## src/rtl/part4_bist.sv

```systemverilog
// part4_bist: BIST driver/checker for the part4 hierarchy test block; define PART4_BIST_FAIL_CAPTURE_EN to latch the first failing vector
module part4_bist #(
    parameter int unsigned NUM_VECTORS = 64,
    parameter logic [5:0]  LFSR_SEED   = 6'h2D,
    parameter int unsigned ERR_W       = 8
) (
    input  logic             clk,
    input  logic             reset,
    input  logic             start,
    output logic [5:0]       stimBus,
    input  logic [4:0]       respBus,
    output logic             busy,
    output logic             done,
    output logic             pass,
    output logic [ERR_W-1:0] errCount,
    output logic [15:0]      failIdx,
    output logic [5:0]       failStim,
    output logic [4:0]       failResp
);
    localparam logic [5:0]  SEED = (LFSR_SEED == 6'h00) ? 6'h01 : LFSR_SEED;
    localparam logic [15:0] LAST = 16'(NUM_VECTORS - 1);
    typedef enum logic [1:0] {IDLE, RUN, DONE} state_t;
    state_t state;
    logic [1:0] cnt;
    logic [15:0] idx;
    logic [4:0] expResp;
    logic mismatch;
    logic accept;

    // reference counter free-runs regardless of FSM state
    always_ff @(posedge clk) cnt <= reset ? 2'd0 : cnt + 2'd1;

    // golden response for the driven stimulus, plus compare and start qualifiers
    always_comb begin
        expResp  = {stimBus[5] & stimBus[4], ~stimBus[3] & cnt[1], ~stimBus[3] & cnt[0], cnt[0], stimBus[0] & cnt[0]};
        mismatch = (state == RUN) && (respBus != expResp);
        accept   = start && (state != RUN);
    end

    // run control, stimulus generation and saturating error count
    always_ff @(posedge clk) begin
        if (reset) begin
            state    <= IDLE;
            stimBus  <= '0;
            busy     <= 1'b0;
            done     <= 1'b0;
            errCount <= '0;
            idx      <= '0;
        end else if (accept) begin
            state    <= RUN;
            stimBus  <= SEED;
            busy     <= 1'b1;
            done     <= 1'b0;
            errCount <= '0;
            idx      <= '0;
        end else if (state == RUN) begin
            if (mismatch && errCount != '1) errCount <= errCount + 1'b1;
            if (idx == LAST) begin
                state   <= DONE;
                stimBus <= '0;
                busy    <= 1'b0;
                done    <= 1'b1;
            end else begin
                stimBus <= {stimBus[4:0], stimBus[5] ^ stimBus[4]};
                idx     <= idx + 16'd1;
            end
        end
    end

    assign pass = done && (errCount == '0);

`ifdef PART4_BIST_FAIL_CAPTURE_EN
    logic captured;

    // latch the first mismatching vector of a run and hold it until the next start
    always_ff @(posedge clk) begin
        if (reset || accept) begin
            captured <= 1'b0;
            failIdx  <= '0;
            failStim <= '0;
            failResp <= '0;
        end else if (mismatch && !captured) begin
            captured <= 1'b1;
            failIdx  <= idx;
            failStim <= stimBus;
            failResp <= respBus;
        end
    end
`else
    assign failIdx  = '0;
    assign failStim = '0;
    assign failResp = '0;
`endif
endmodule

```

## config.mk

```make
export PLATFORM = asap7
export DESIGN_NAME = part4_bist
export DESIGN_NICKNAME = d
export VERILOG_FILES = /design/src/rtl/part4_bist.sv
export SDC_FILE = /design/constraint.sdc
export NUM_CORES = 1
export LEC_CHECK = 0
export ABC_AREA = 1
export BUFFER_PORTS_ARGS = -buffer_cell BUFx2_ASAP7_75t_R
export CAP_MARGIN = 20
export CELL_PAD_IN_SITES_DETAIL_PLACEMENT = 0
export CELL_PAD_IN_SITES_GLOBAL_PLACEMENT = 1
export CORE_MARGIN = 1
export CORE_UTILIZATION = 46
export CORNER = BC
export CTS_CLUSTER_DIAMETER = 40
export DETAILED_ROUTE_END_ITERATION = 8
export GPL_ROUTABILITY_DRIVEN = 0
export PLACE_DENSITY = 0.95
export SYNTH_ARGS = -nofsm -noshare
export SYNTH_HDL_FRONTEND = slang
export SYNTH_SLANG_ARGS = --single-unit
```

## constraint.sdc

```tcl
# times in ps, capacitances in fF
create_clock -name clk -period 340 [get_ports clk]
set_clock_uncertainty 15 [all_clocks]
set_input_delay 17 -clock clk [delete_from_list [all_inputs] [get_ports clk]]
set_output_delay 17 -clock clk [all_outputs]
set_load 1 [all_outputs]
```

## asap7_excerpts/config.mk

```make
# Excerpt of asap7/config.mk
# A value set with ?= is a default, which the design's own settings replace.
export DONT_USE_CELLS          = *x1p*_ASAP7* *xp*_ASAP7*
export DONT_USE_CELLS          += SDF* ICG*
export IO_PLACER_H             ?= M4
export IO_PLACER_V             ?= M5
export PLACE_DENSITY ?= 0.60
export MIN_ROUTING_LAYER       ?= M2
export MIN_CLK_ROUTING_LAYER   ?= M4
export MAX_ROUTING_LAYER       ?= M7
```

## asap7_excerpts/tech.lef

```lef
# Excerpt of asap7/lef/asap7_tech_1x_201209.lef
LAYER M2
  TYPE ROUTING ;
  DIRECTION HORIZONTAL ;
  WIDTH 0.018 ;
  PITCH 0.045 0.036 ;
END M2
LAYER M3
  TYPE ROUTING ;
  DIRECTION VERTICAL ;
  PITCH 0.036 ;
  WIDTH 0.018 ;
END M3
LAYER M4
  TYPE ROUTING ;
  DIRECTION HORIZONTAL ;
  PITCH 0.048 ;
  WIDTH 0.024 ;
END M4
LAYER M5
  TYPE ROUTING ;
  DIRECTION VERTICAL ;
  PITCH 0.048 ;
  WIDTH 0.024 ;
END M5
LAYER M6
  TYPE ROUTING ;
  DIRECTION HORIZONTAL ;
  PITCH 0.064 ;
  WIDTH 0.032 ;
END M6
LAYER M7
  TYPE ROUTING ;
  DIRECTION VERTICAL ;
  PITCH 0.064 ;
  WIDTH 0.032 ;
  TYPE ROUTING ;
  DIRECTION VERTICAL ;
END M7
# Excerpt of asap7/lef/asap7sc7p5t_28_R_1x_220121a.lef
SITE asap7sc7p5t
  CLASS CORE ;
  SIZE 0.054 BY 0.270 ;
END asap7sc7p5t
```

## asap7_excerpts/setRC.tcl

```tcl
# Excerpt of asap7/setRC.tcl
# kohm/um and fF/um, for estimates until the routed wires are extracted.
set_layer_rc -layer M2 -resistance 4.62311E-02 -capacitance 1.84542E-01
set_layer_rc -layer M3 -resistance 3.63251E-02 -capacitance 1.53955E-01
set_layer_rc -layer M4 -resistance 2.03083E-02 -capacitance 1.89434E-01
set_layer_rc -layer M5 -resistance 1.93005E-02 -capacitance 1.71593E-01
set_layer_rc -layer M6 -resistance 1.18619E-02 -capacitance 1.76146E-01
set_layer_rc -layer M7 -resistance 1.25311E-02 -capacitance 1.47030E-01
set_wire_rc -signal -resistance 3.23151E-02 -capacitance 1.73323E-01
set_wire_rc -clock -resistance 5.13971E-02 -capacitance 1.44549E-01
```

## asap7_excerpts/cells.lib

```liberty
/* Parts of the Liberty data used for synthesis and timing (excerpt, values as in the source).
   Cells: for some kinds of gate, the type with the most total area after synthesis of the first
   run. Some cells of the worst setup path after synthesis of the first run are included. Some of
   that path's arcs have their delay table, with only the index points near the path's slews and
   loads. All files have the units and conditions of the first. Everything else is left out. */
/* asap7/lib/NLDM/asap7sc7p5t_AO_RVT_FF_nldm_211120.lib.gz */
library (asap7sc7p5t_AO_RVT_FF_nldm_211120) {
  delay_model : table_lookup;
  capacitive_load_unit (1,ff);
  leakage_power_unit : "1pW";
  time_unit : "1ps";
  voltage_unit : "1V";
  nom_temperature : 0;
  nom_voltage : 0.77;
  operating_conditions (PVT_0P77V_0C) {
    process : 1;
    temperature : 0;
    voltage : 0.77;
  }
  lu_table_template (delay_template_7x7_x1) {
    variable_1 : input_net_transition;
    variable_2 : total_output_net_capacitance;
  }
  cell (AO21x2_ASAP7_75t_R) {
    area : 0.10206;
    pin (Y) {
      direction : output;
      function : "(A1 * A2) + (B)";
      max_capacitance : 92.16;
      timing () {
        related_pin : "A1";
        timing_sense : positive_unate;
        timing_type : combinational;
        cell_fall (delay_template_7x7_x1) {
          index_1 ("10, 20");
          index_2 ("1.44, 2.88, 5.76");
          values ( \
            "18.8676, 21.3542, 25.482", \
            "22.0523, 24.496, 28.6071" \
          );
        }
      }
    }
    pin (A1) {
      direction : input;
      capacitance : 0.619635;
      rise_capacitance : 0.619635;
      fall_capacitance : 0.612907;
    }
    pin (A2) {
      direction : input;
      capacitance : 0.635558;
      rise_capacitance : 0.635482;
      fall_capacitance : 0.635558;
    }
    pin (B) {
      direction : input;
      capacitance : 0.635811;
      rise_capacitance : 0.628616;
      fall_capacitance : 0.635811;
    }
  }
  cell (AOI21x1_ASAP7_75t_R) {
    area : 0.11664;
    leakage_power () {
      value : 80.7926;
    }
    pin (Y) {
      direction : output;
      function : "(!A1 * !B) + (!A2 * !B)";
      max_capacitance : 23.04;
    }
    pin (A1) {
      direction : input;
      capacitance : 1.23979;
      rise_capacitance : 1.22328;
      fall_capacitance : 1.23979;
    }
    pin (A2) {
      direction : input;
      capacitance : 1.08977;
      rise_capacitance : 1.08884;
      fall_capacitance : 1.08977;
    }
    pin (B) {
      direction : input;
      capacitance : 1.24162;
      rise_capacitance : 1.24162;
      fall_capacitance : 1.23913;
    }
  }
}
/* asap7/lib/NLDM/asap7sc7p5t_INVBUF_RVT_FF_nldm_220122.lib.gz */
library (asap7sc7p5t_INVBUF_RVT_FF_nldm_211120) {
  lu_table_template (delay_template_7x7_x1) {
    variable_1 : input_net_transition;
    variable_2 : total_output_net_capacitance;
  }
  cell (BUFx2_ASAP7_75t_R) {
    area : 0.0729;
    leakage_power () {
      value : 86.9786;
    }
    pin (Y) {
      direction : output;
      function : "A";
      max_capacitance : 92.16;
    }
    pin (A) {
      direction : input;
      capacitance : 0.577042;
      rise_capacitance : 0.577042;
      fall_capacitance : 0.576706;
    }
  }
  cell (INVx4_ASAP7_75t_R) {
    area : 0.08748;
    pin (Y) {
      direction : output;
      function : "!A";
      max_capacitance : 184.32;
      timing () {
        related_pin : "A";
        timing_sense : negative_unate;
        timing_type : combinational;
        cell_fall (delay_template_7x7_x1) {
          index_1 ("20, 40, 80");
          index_2 ("2.88, 5.76, 11.52");
          values ( \
            "7.1301, 9.94438, 14.2799", \
            "8.92144, 12.7233, 18.5092", \
            "11.0377, 16.0549, 23.7121" \
          );
        }
      }
    }
    pin (A) {
      direction : input;
      capacitance : 2.5933;
      rise_capacitance : 2.5933;
      fall_capacitance : 2.58961;
    }
  }
}
/* asap7/lib/NLDM/asap7sc7p5t_SIMPLE_RVT_FF_nldm_211120.lib.gz */
library (asap7sc7p5t_SIMPLE_RVT_FF_nldm_250407) {
  lu_table_template (delay_template_7x7) {
    variable_1 : input_net_transition;
    variable_2 : total_output_net_capacitance;
  }
  cell (NAND2x1_ASAP7_75t_R) {
    area : 0.08748;
    cell_leakage_power : 73.0228;
    leakage_power () {
      value : 73.0228;
    }
    pin (Y) {
      direction : output;
      function : "(!A) + (!B)";
      max_capacitance : 46.08;
    }
    pin (A) {
      direction : input;
      capacitance : 1.07898;
      rise_capacitance : 1.07898;
      fall_capacitance : 1.04531;
    }
    pin (B) {
      direction : input;
      capacitance : 1.08055;
      rise_capacitance : 1.07894;
      fall_capacitance : 1.08055;
    }
  }
  cell (NAND2x2_ASAP7_75t_R) {
    area : 0.1458;
    pin (Y) {
      direction : output;
      function : "(!A) + (!B)";
      max_capacitance : 92.16;
      timing () {
        related_pin : "B";
        timing_sense : negative_unate;
        timing_type : combinational;
        cell_rise (delay_template_7x7) {
          index_1 ("20, 40, 80");
          index_2 ("5.76, 11.52");
          values ( \
            "17.418, 25.23", \
            "22.9483, 32.1045", \
            "30.8732, 42.9056" \
          );
        }
      }
    }
    pin (A) {
      direction : input;
      capacitance : 2.09909;
      rise_capacitance : 2.09909;
      fall_capacitance : 2.03619;
    }
    pin (B) {
      direction : input;
      capacitance : 2.22176;
      rise_capacitance : 2.21795;
      fall_capacitance : 2.22176;
    }
  }
  cell (NOR2x1_ASAP7_75t_R) {
    area : 0.08748;
    cell_leakage_power : 45.8729;
    leakage_power () {
      value : 45.8729;
    }
    pin (Y) {
      direction : output;
      function : "(!A * !B)";
      max_capacitance : 46.08;
      timing () {
        related_pin : "B";
        timing_sense : negative_unate;
        timing_type : combinational;
        cell_fall (delay_template_7x7) {
          index_1 ("20, 40, 80");
          index_2 ("2.88, 5.76, 11.52");
          values ( \
            "15.6103, 22.5113, 35.9617", \
            "20.0074, 28.5541, 42.3803", \
            "25.8586, 37.1815, 54.4579" \
          );
        }
      }
    }
    pin (A) {
      direction : input;
      capacitance : 1.08944;
      rise_capacitance : 1.05275;
      fall_capacitance : 1.08944;
    }
    pin (B) {
      direction : input;
      capacitance : 1.10419;
      rise_capacitance : 1.10419;
      fall_capacitance : 1.10223;
    }
  }
  cell (NOR2x2_ASAP7_75t_R) {
    area : 0.1458;
    pin (Y) {
      direction : output;
      function : "(!A * !B)";
      max_capacitance : 92.16;
      timing () {
        related_pin : "B";
        timing_sense : negative_unate;
        timing_type : combinational;
        cell_rise (delay_template_7x7) {
          index_1 ("10, 20, 40");
          index_2 ("1.44, 2.88");
          values ( \
            "7.48035, 9.57951", \
            "9.25752, 12.0381", \
            "11.6423, 15.2468" \
          );
        }
      }
    }
    pin (A) {
      direction : input;
      capacitance : 2.10831;
      rise_capacitance : 2.03878;
      fall_capacitance : 2.10831;
    }
    pin (B) {
      direction : input;
      capacitance : 2.22658;
      rise_capacitance : 2.22658;
      fall_capacitance : 2.22236;
    }
  }
}
/* asap7/lib/NLDM/asap7sc7p5t_SEQ_RVT_FF_nldm_220123.lib */
library (asap7sc7p5t_SEQ_RVT_FF_nldm_220123) {
  lu_table_template (delay_template_7x7) {
    variable_1 : input_net_transition;
    variable_2 : total_output_net_capacitance;
  }
  cell (DFFHQNx1_ASAP7_75t_R) {
    area : 0.2916;
    leakage_power () {
      value : 150.698;
    }
    pin (QN) {
      direction : output;
      function : "IQN";
      max_capacitance : 46.08;
      timing () {
        related_pin : "CLK";
        timing_sense : non_unate;
        timing_type : rising_edge;
        cell_rise (delay_template_7x7) {
          index_1 ("5, 10");
          index_2 ("1.44, 2.88, 5.76");
          values ( \
            "37.0862, 42.5329, 51.6495", \
            "38.6193, 44.0722, 53.2093" \
          );
        }
      }
    }
    pin (CLK) {
      direction : input;
      capacitance : 0.52201;
      rise_capacitance : 0.517449;
      fall_capacitance : 0.52201;
    }
    pin (D) {
      direction : input;
      capacitance : 0.62135;
      rise_capacitance : 0.62135;
      fall_capacitance : 0.619256;
    }
    ff (IQN,IQNN) {
      clocked_on : "CLK";
      next_state : "!D";
    }
  }
}
```

The excerpt's cells in the synthesized netlist of the first run
- cells by type (library cell ; number ; area (um2)):
    DFFHQNx1 ; 34 ; 9.914
    BUFx2 ; 29 ; 2.114
    NAND2x1 ; 24 ; 2.100
    AOI21x1 ; 17 ; 1.983
    NOR2x1 ; 21 ; 1.837
    NOR2x2 ; 8 ; 1.166
    NAND2x2 ; 6 ; 0.875
    AO21x2 ; 2 ; 0.204
    INVx4 ; 1 ; 0.087
    types not in the excerpt (23) ; 123 ; 11.970
    all cells ; 265 ; 32.251

Slew, load and delay along the worst setup path after synthesis of the first run
Ideal clock, no wire load.
- path type: register -> register
- clock arrival at the launching flip-flop: 0.0 ps
- arc by arc (library cell ; pins ; edges ; slew at the input (ps) ; fanout ; load capacitance (fF) ; cell delay (ps)):
    DFFHQNx1 ; CLK->QN ; rise->rise ; 0.0 ; 3 ; 3.80 ; 43.9
    NOR2x2 ; A->Y ; rise->fall ; 31.0 ; 4 ; 4.29 ; 17.3
    NAND2x2 ; A->Y ; fall->rise ; 20.0 ; 3 ; 3.78 ; 15.9
    NOR2x2 ; A->Y ; rise->fall ; 18.9 ; 3 ; 2.35 ; 11.9
    NAND2x1 ; B->Y ; fall->rise ; 12.9 ; 3 ; 3.40 ; 16.3
    NOR2x1 ; B->Y ; rise->fall ; 25.9 ; 2 ; 3.64 ; 18.9
    NAND2x2 ; B->Y ; fall->rise ; 23.5 ; 5 ; 6.45 ; 19.4
    INVx4 ; A->Y ; rise->fall ; 33.9 ; 4 ; 3.41 ; 9.0
    AO21x2 ; A1->Y ; fall->fall ; 11.3 ; 1 ; 2.22 ; 20.6
    NOR2x2 ; B->Y ; fall->rise ; 10.1 ; 1 ; 0.62 ; 6.3
- data arrival time: 179.4 ps
- required time: 309.8 ps
- path slack: 130.4 ps

==> summary.md, run 1 <==
| Metric | Value |
|---|---|
| Critical path type | `reg2reg` |
| M2 WL | `196 microns` |
| Vias | `2021` |
| Slowest CP cell | `DFFHQNx1` |
| Clk slew on worst S/H paths | `25 ps` |
| Avg Synthesized Cell Area | `0.1217 sq um` |
| Setup ws final | `105.3 ps` |
| Initial DRC Count | `11` |
| Starting density of the core | `47.88%` |
| Die H | `roughly 10 microns` |
| ANT nets after route | `0` |
| Worst min path class | `in2reg` |
| Tightest Pin Transition | `79.34 ps` |
| Number of port buffers | `24` |
| Die ar. | `107.6 sq um` |
| Post-layout nets | `a little over 300` |
| CP Buf/Inv Count | `4` |
| CTS Sinks | `34` |
| Post-layout min period | `approximately 230 ps` |
| Worst R2R Path Depth | `9` |
| Reg2Reg Launch Point | `state[1]$_SDFFE_PP0P_` |
| WP data required | `between 300 and 400 ps` |
| Crit path cell chain | `INVx3, NOR2x2, INVx3, AOI21x1, BUFx6f, INVx3, NOR2x1, NAND2x1, AND3x2` |
| Hold_sp | `start` |
| Global-route wire length before repair | `827 microns` |
| DRC | `0` |
| Max Cap Viol | `0` |
| WHS Endpoint | `stimBus[0]$_SDFFE_PP0P_` |
| Wire per inst | `about 1.4 microns` |
| Mapped Cells | `265` |
| Fmax achieved | `4261 MHz` |
| Core Footprint | `~67 sq um` |
| Leading cell type in the layout, fill and taps excluded | `BUFx2` |
| Max stage delay on crit path | `around 50 ps` |
| Dpl cells | `344` |
| Rows | `30` |
| Die Wd | `roughly 10 microns` |
| Synth Register Bits | `34` |
| ANT cells | `0` |
| Worst-Skew Late Latency | `38 ps` |
| DRT Pass-1 Iters | `2` |
| Fin Setup TNS | `0 ps` |
| Pwr Density | `a little over 8000 nW/um^2` |
| WL M4 | `35 microns` |
| DR WL M3 | `234 microns` |
| Pre-CTS setup slack | `106.4 ps` |
| Share of post-route cells with drive strength above 1 | `31.21%` |
| Crit path depth | `9` |
| Area grow syn2layout | `10.26%` |
| Total power | `288.3 uW` |
| H-tree depth | `2` |
| CTS tree | `done` |
| Sequential cell area fraction in the yosys report | `30.74%` |
| Total grt overflow | `0` |
| Hold Fails Final Rpt | `0` |
| Vias/cell | `5.645` |
| Ports | `52` |
| WL final | `490 microns` |
| CP Max Fanout | `11` |
| End of the worst register-to-register path | `idx[9]$_SDFFE_PP0P_` |
| VDD IR max | `2.169 mV` |
| Startpoint Class | `flop` |
| Fin crit share | `69.02%` |
| CTS Root Buffer Type | `BUFx2` |
| Total track usage | `5.827%` |
| Max_slew headroom | `75.21%` |
| R2r setup slk | `105 ps` |
| Worst setup EP type | `flop` |
| Final Max Tran Viols | `0` |
| Critical path startpoint | `state[1]$_SDFFE_PP0P_` |
| Mapped Area | `32.25 sq um` |
| Outcome | `finished, final reports clean` |
| Final Non-Filler Cells | `about 360` |
| RSZ-0062 raised after global routing | `false` |
| Synth warn | `1` |
| CTS Buf Count | `5` |
| WHS Path Cells | `5` |
| Clk buf depth | `2` |
| Largest net degree at the start of global routing | `17` |
| Vias in the first global route | `between 1500 and 2000` |
| HPWL Detailed | `393.2 microns` |
| P_leak | `20.29 nW` |
| Cell variety after synth | `32` |
| CP arrival | `251 ps` |
| CP top delay family | `buffers and inverters` |
| Most frequent cells in the layout | `BUFx2 (37), DFFHQNx1 (34), INVx1 (33), TIELOx1 (27), NAND2x1 (24)` |
| Final setup fails | `0` |
| Critical Path Most Common Cell | `INVx3` |
## per-stage QoR
step                hold slack [ps]  cell area, sq um  utilization, %
floorplan                    -1.600             33.39               -
global placement              13.84             34.39           51.06
detailed placement            14.52             34.54           51.28
CTS                           7.693             35.56           52.79
global route                  8.395             35.56           52.79
finish                        9.205             35.56           52.79
## Yosys cell counts
cell type | count | area (sq um)
AND3x2 | 2 | 0.2041
AO22x1 | 2 | 0.2624
AO21x2 | 2 | 0.2041
BUFx3 | 2 | 0.1750
NOR2x2 | 8 | 1.166
AOI21x1 | 17 | 1.983
XNOR2x2 | 2 | 0.3208
AO32x1 | 1 | 0.1166
INVx4 | 1 | 0.08748
TIELOx1 | 1 | 0.04374
NAND3x1 | 12 | 1.925
NAND2x1 | 24 | 2.100
INVx5 | 1 | 0.1021
INVx1 | 33 | 1.443
AND4x1 | 2 | 0.2041
BUFx6f | 2 | 0.2916
NAND3x2 | 1 | 0.2916
NAND2x2 | 6 | 0.8748
OAI21x1 | 13 | 1.516
XOR2x2 | 9 | 1.443
INVx3 | 3 | 0.2187
AND3x1 | 9 | 0.7873
DFFHQNx1 | 34 | 9.914
OR2x2 | 1 | 0.08748
AO21x1 | 9 | 0.7873
INVx2 | 1 | 0.05832
NOR2x1 | 21 | 1.837
AND2x2 | 11 | 0.9623
OA21x2 | 4 | 0.4082
BUFx2 | 29 | 2.114
OA211x2 | 1 | 0.1166
AOI221x1 | 1 | 0.2041
## worst max-delay path by stage
stage / end / slack (ps)
3_5_place_dp: idx[9]$_SDFFE_PP0P_ / 106
2_1_floorplan: idx[13]$_SDFFE_PP0P_ / 130
3_3_place_gp: idx[13]$_SDFFE_PP0P_ / 98
6_report: idx[9]$_SDFFE_PP0P_ / 105
4_1_cts: idx[10]$_SDFFE_PP0P_ / 107
5_1_grt: idx[10]$_SDFFE_PP0P_ / 97
## worst reg2reg max path: stages, from the launching register on
cell and delay [ps]:
DFFHQNx1 50, INVx3 13, NOR2x2 15, INVx3 16, AOI21x1 31, BUFx6f 28
INVx3 11, NOR2x1 12, NAND2x1 14, AND3x2 22
## per-layer routing
layer  share of wire, %  vias to the layer above  global-route usage [%]
M7                    0                        -                       0
M6                    0                        0                       0
M5                  4.7                        0                   2.321
M4                  7.1                       38                   2.157
M3                   48                       94                   11.16
M2                   40                     1047                   12.82
M1                    -                      842                       -
## sequential cells by signal, summed over array words and instances (netlist names)
name and count:
cnt 2, stimBus 6, idx 16, errCount 8
state 2
## power by group
group | internal, mW | switching [mW]
combinational | 0.0207 | 0.0297
sequential | 0.154 | 0.00420
clock | 0.0288 | 0.0512
## kinds of logic (layout without fill, tap and decap cells)
family	Yosys count	in the layout	share of synthesized area, %
AO/OA/AOI/OAI	50	50	17.36
XOR/XNOR	11	11	5.470
buffers and inverters	72	79	13.92
AND/OR/NAND/NOR	97	97	32.37
flip-flops	34	34	30.74
other	1	27	0.1356
## timing repair
item / CTS / global route
setup buffers: 0 / 0
hold buffers: 6 / 0
resized for setup: 0 / 0
hold endpoints to repair: 7 / 0
## layout make-up
type                            count  area, sq um
Multi-Input combinational cell    158        17.80
Clock inverter                      1      0.07290
Timing Repair Buffer               32        2.420
Sequential cell                    34        9.914
Tie cell                           27        1.181
Inverter                           39        1.910
Fill cell                         371        31.80
Clock buffer                        7       0.5103
Tap cell                           60        1.750
Power figures use the tool's default switching activity.
==> run 2: changes to the inputs <==
Settings changed: CORE_UTILIZATION 46 to 39, PLACE_DENSITY 0.95 to 0.9.
Clock period 340 ps to 190 ps, I/O delays scaled along.
==> summary.md, run 2 (same netlist as run 1, synthesis figures left out) <==
| Metric | Value |
|---|---|
| Worst-Skew Late Latency | `39 ps (was 38 ps)` |
| Max Cap Viol | `0 (unchanged)` |
| WP data required | `203 ps (was 356 ps)` |
| H-tree depth | `2 (unchanged)` |
| Multi-input gate area | `18.43 sq um (was 17.80 sq um)` |
| Setup ws final | `-5.116 ps (was 105.3 ps)` |
| ANT cells | `0 (unchanged)` |
| Sequential cell area | `9.944 sq um (was 9.914 sq um)` |
| CP Max Fanout | `4 (was 11)` |
| RSZ-0062 raised after global routing | `true (was false)` |
| Slowest CP cell | `DFFHQNx2 (was DFFHQNx1)` |
| ANT nets after route | `0 (unchanged)` |
| Starting density of the core | `40.14% (was 47.88%)` |
| VDD IR max | `3.251 mV (was 2.169 mV)` |
| Vias | `2213 (was 2021)` |
| Global-route wire length before repair | `907 microns (was 827 microns)` |
| CTS Root Buffer Type | `BUFx2 (unchanged)` |
| Clk buf depth | `2 (unchanged)` |
| Total track usage | `5.455% (was 5.827%)` |
| Core Footprint | `80.35 sq um (was 67.36 sq um)` |
| Final Max Tran Viols | `0 (unchanged)` |
| Pwr Density | `14510 nW/um^2 (was 8109 nW/um^2)` |
| Flip-flop count of the largest register after layout | `16 (unchanged)` |
| Hold Fails Final Rpt | `0 (unchanged)` |
| Leading cell type in the layout, fill and taps excluded | `BUFx3 (was BUFx2)` |
| Failing checks | `negative setup slack` |
| HPWL Detailed | `434.3 microns (was 393.2 microns)` |
| Crit path cell chain | `NOR2x2, NAND2x2, NOR2x2, NAND2x2, NOR2x2, NAND2x2, BUFx6f, NAND3x2, AOI21x1 (was INVx3, NOR2x2, INVx3, AOI21x1, BUFx6f, INVx3, NOR2x1, NAND2x1, AND3x2)` |
| CTS Buf Count | `5 (unchanged)` |
| Final setup fails | `6 (was 0)` |
| Largest regs | `idx (16), errCount (8), stimBus (6) (unchanged)` |
| Worst min path class | `in2reg (unchanged)` |
| Number of port buffers | `24 (unchanged)` |
| Post-layout min period | `195.1 ps (was 234.7 ps)` |
| Ports | `52 (unchanged)` |
| Filler cells | `424 (was 371)` |
| CTS tree | `done (unchanged)` |
| Startpoint Class | `flop (unchanged)` |
| Most frequent cells in the layout | `BUFx3 (42), BUFx2 (36), INVx1 (33), DFFHQNx1 (32), TIELOx1 (27) (was BUFx2 (37), DFFHQNx1 (34), INVx1 (33), TIELOx1 (27), NAND2x1 (24))` |
| Fin Setup TNS | `-12.17 ps (was 0 ps)` |
| Worst setup EP type | `flop (unchanged)` |
| Fin crit share | `102.7% (was 69.02%)` |
| CP top delay family | `simple AND/OR/NAND/NOR gates (was buffers and inverters)` |
| Critical path type | `reg2reg (unchanged)` |
| Largest net degree at the start of global routing | `14 (was 17)` |
| P_leak | `27.57 nW (was 20.29 nW)` |
| Post-layout nets | `351 (was 305)` |
| Max stage delay on crit path | `49 ps (was 50 ps)` |
| Rows | `33 (was 30)` |
| WL final | `531 microns (was 490 microns)` |
| Share of post-route cells with drive strength above 1 | `43.02% (was 31.21%)` |
| DRT Pass-1 Iters | `2 (unchanged)` |
| CP Buf/Inv Count | `1 (was 4)` |
| Tightest Pin Transition | `40.87 ps (was 79.34 ps)` |
| Total power | `595.5 uW (was 288.3 uW)` |
| Initial DRC Count | `29 (was 11)` |
| Clk slew on worst S/H paths | `26 ps (was 25 ps)` |
| Outcome | `finished with violations (was finished, final reports clean)` |
| Vias in the first global route | `2203 (was 1935)` |
| Die H | `11.09 microns (was 10.37 microns)` |
| Area grow syn2layout | `27.21% (was 10.26%)` |
| Total grt overflow | `0 (unchanged)` |
| CTS Sinks | `34 (unchanged)` |
| Dpl cells | `390 (was 344)` |
| Top reg by flops | `idx (unchanged)` |
| Final Non-Filler Cells | `410 (was 358)` |
| Die ar. | `123.1 sq um (was 107.6 sq um)` |
| Wire per inst | `1.295 microns (was 1.369 microns)` |
| Max_slew headroom | `87.23% (was 75.21%)` |
| Vias/cell | `5.398 (was 5.645)` |
| DRC | `0 (unchanged)` |
| CP arrival | `208 ps (was 251 ps)` |
| Die Wd | `11.09 microns (was 10.37 microns)` |
| Fmax achieved | `5125 MHz (was 4261 MHz)` |
## run 2: changes by cell type in the layout (fill, tap and decap cells not counted), sizes merged
cell / change
BUF: +47
INV: -1
## run 2: worst reg2reg max path, delay by kind of cell, from the launching register on
family | cells | stage delay (ps)
flops | 1 | 49
buf+inv | 1 | 21
simple gates | 7 | 90
compound gates | 1 | 10
## run 2: final cells by class
| cell class | instances | share of cell area, % |
|---|---|---|
| tie | 27 | 2.878 |
| inverter | 39 | 4.655 |
| timing repair buffer | 78 | 16.42 |
| clock buffer | 8 | 2.203 |
| sequential | 34 | 24.24 |
| tap | 66 | 4.691 |
| multi-input combinational | 158 | 44.92 |
## run 2: report_power, final
group / internal, mW / leakage, nW / switching [mW]
Combinational: 0.0497 / 21.2 / 0.0592
Clock: 0.113 / 0.718 / 0.0925
Sequential: 0.275 / 5.64 / 0.00595
Total: 0.438 / 27.6 / 0.158
## run 2: path summary, 6_finish.rpt
check                           slack [ps]                        to                      from  cells after the start
worst max-delay path                    -5  errCount[4]$_SDFFE_PP0P_  errCount[0]$_SDFFE_PP0P_                      9
worst min-delay path                     2  errCount[1]$_SDFFE_PP0P_                respBus[0]                      6
worst max register to register          -5  errCount[4]$_SDFFE_PP0P_  errCount[0]$_SDFFE_PP0P_                      9
worst min register to register          25  errCount[7]$_SDFFE_PP0P_  errCount[7]$_SDFFE_PP0P_                      1
## run 2: per-layer routing
metal  vias up  wire length (microns)  track usage (%)
M1         931                      -                -
M2        1156                    210            11.59
M4          37                     32            1.840
M6           0                      0                0
M3          89                    265            11.17
M7           -                      0                0
M5           0                     22            1.877
## run 2: repair_timing
item / CTS / global route
hold buffers: 6 / 0
setup buffers: 2 / 5
endpoints found under the hold margin: 13 / 0
pin swaps: 16 / 14
resized for setup: 1 / 5
endpoints found under the setup margin: 6 / 21
## run 2: stage by stage
stage	worst slack (ps)	hold WS, ps	util (%)	area, sq um
floorplan	-13.90	-9.100	-	33.64
global placement	0.1861	7.015	48.09	38.64
detailed placement	-4.156	7.202	48.09	38.64
CTS	-1.459	1.413	50.14	40.28
global route	-12.13	1.280	51.06	41.03
finish	-5.116	2.385	51.06	41.03
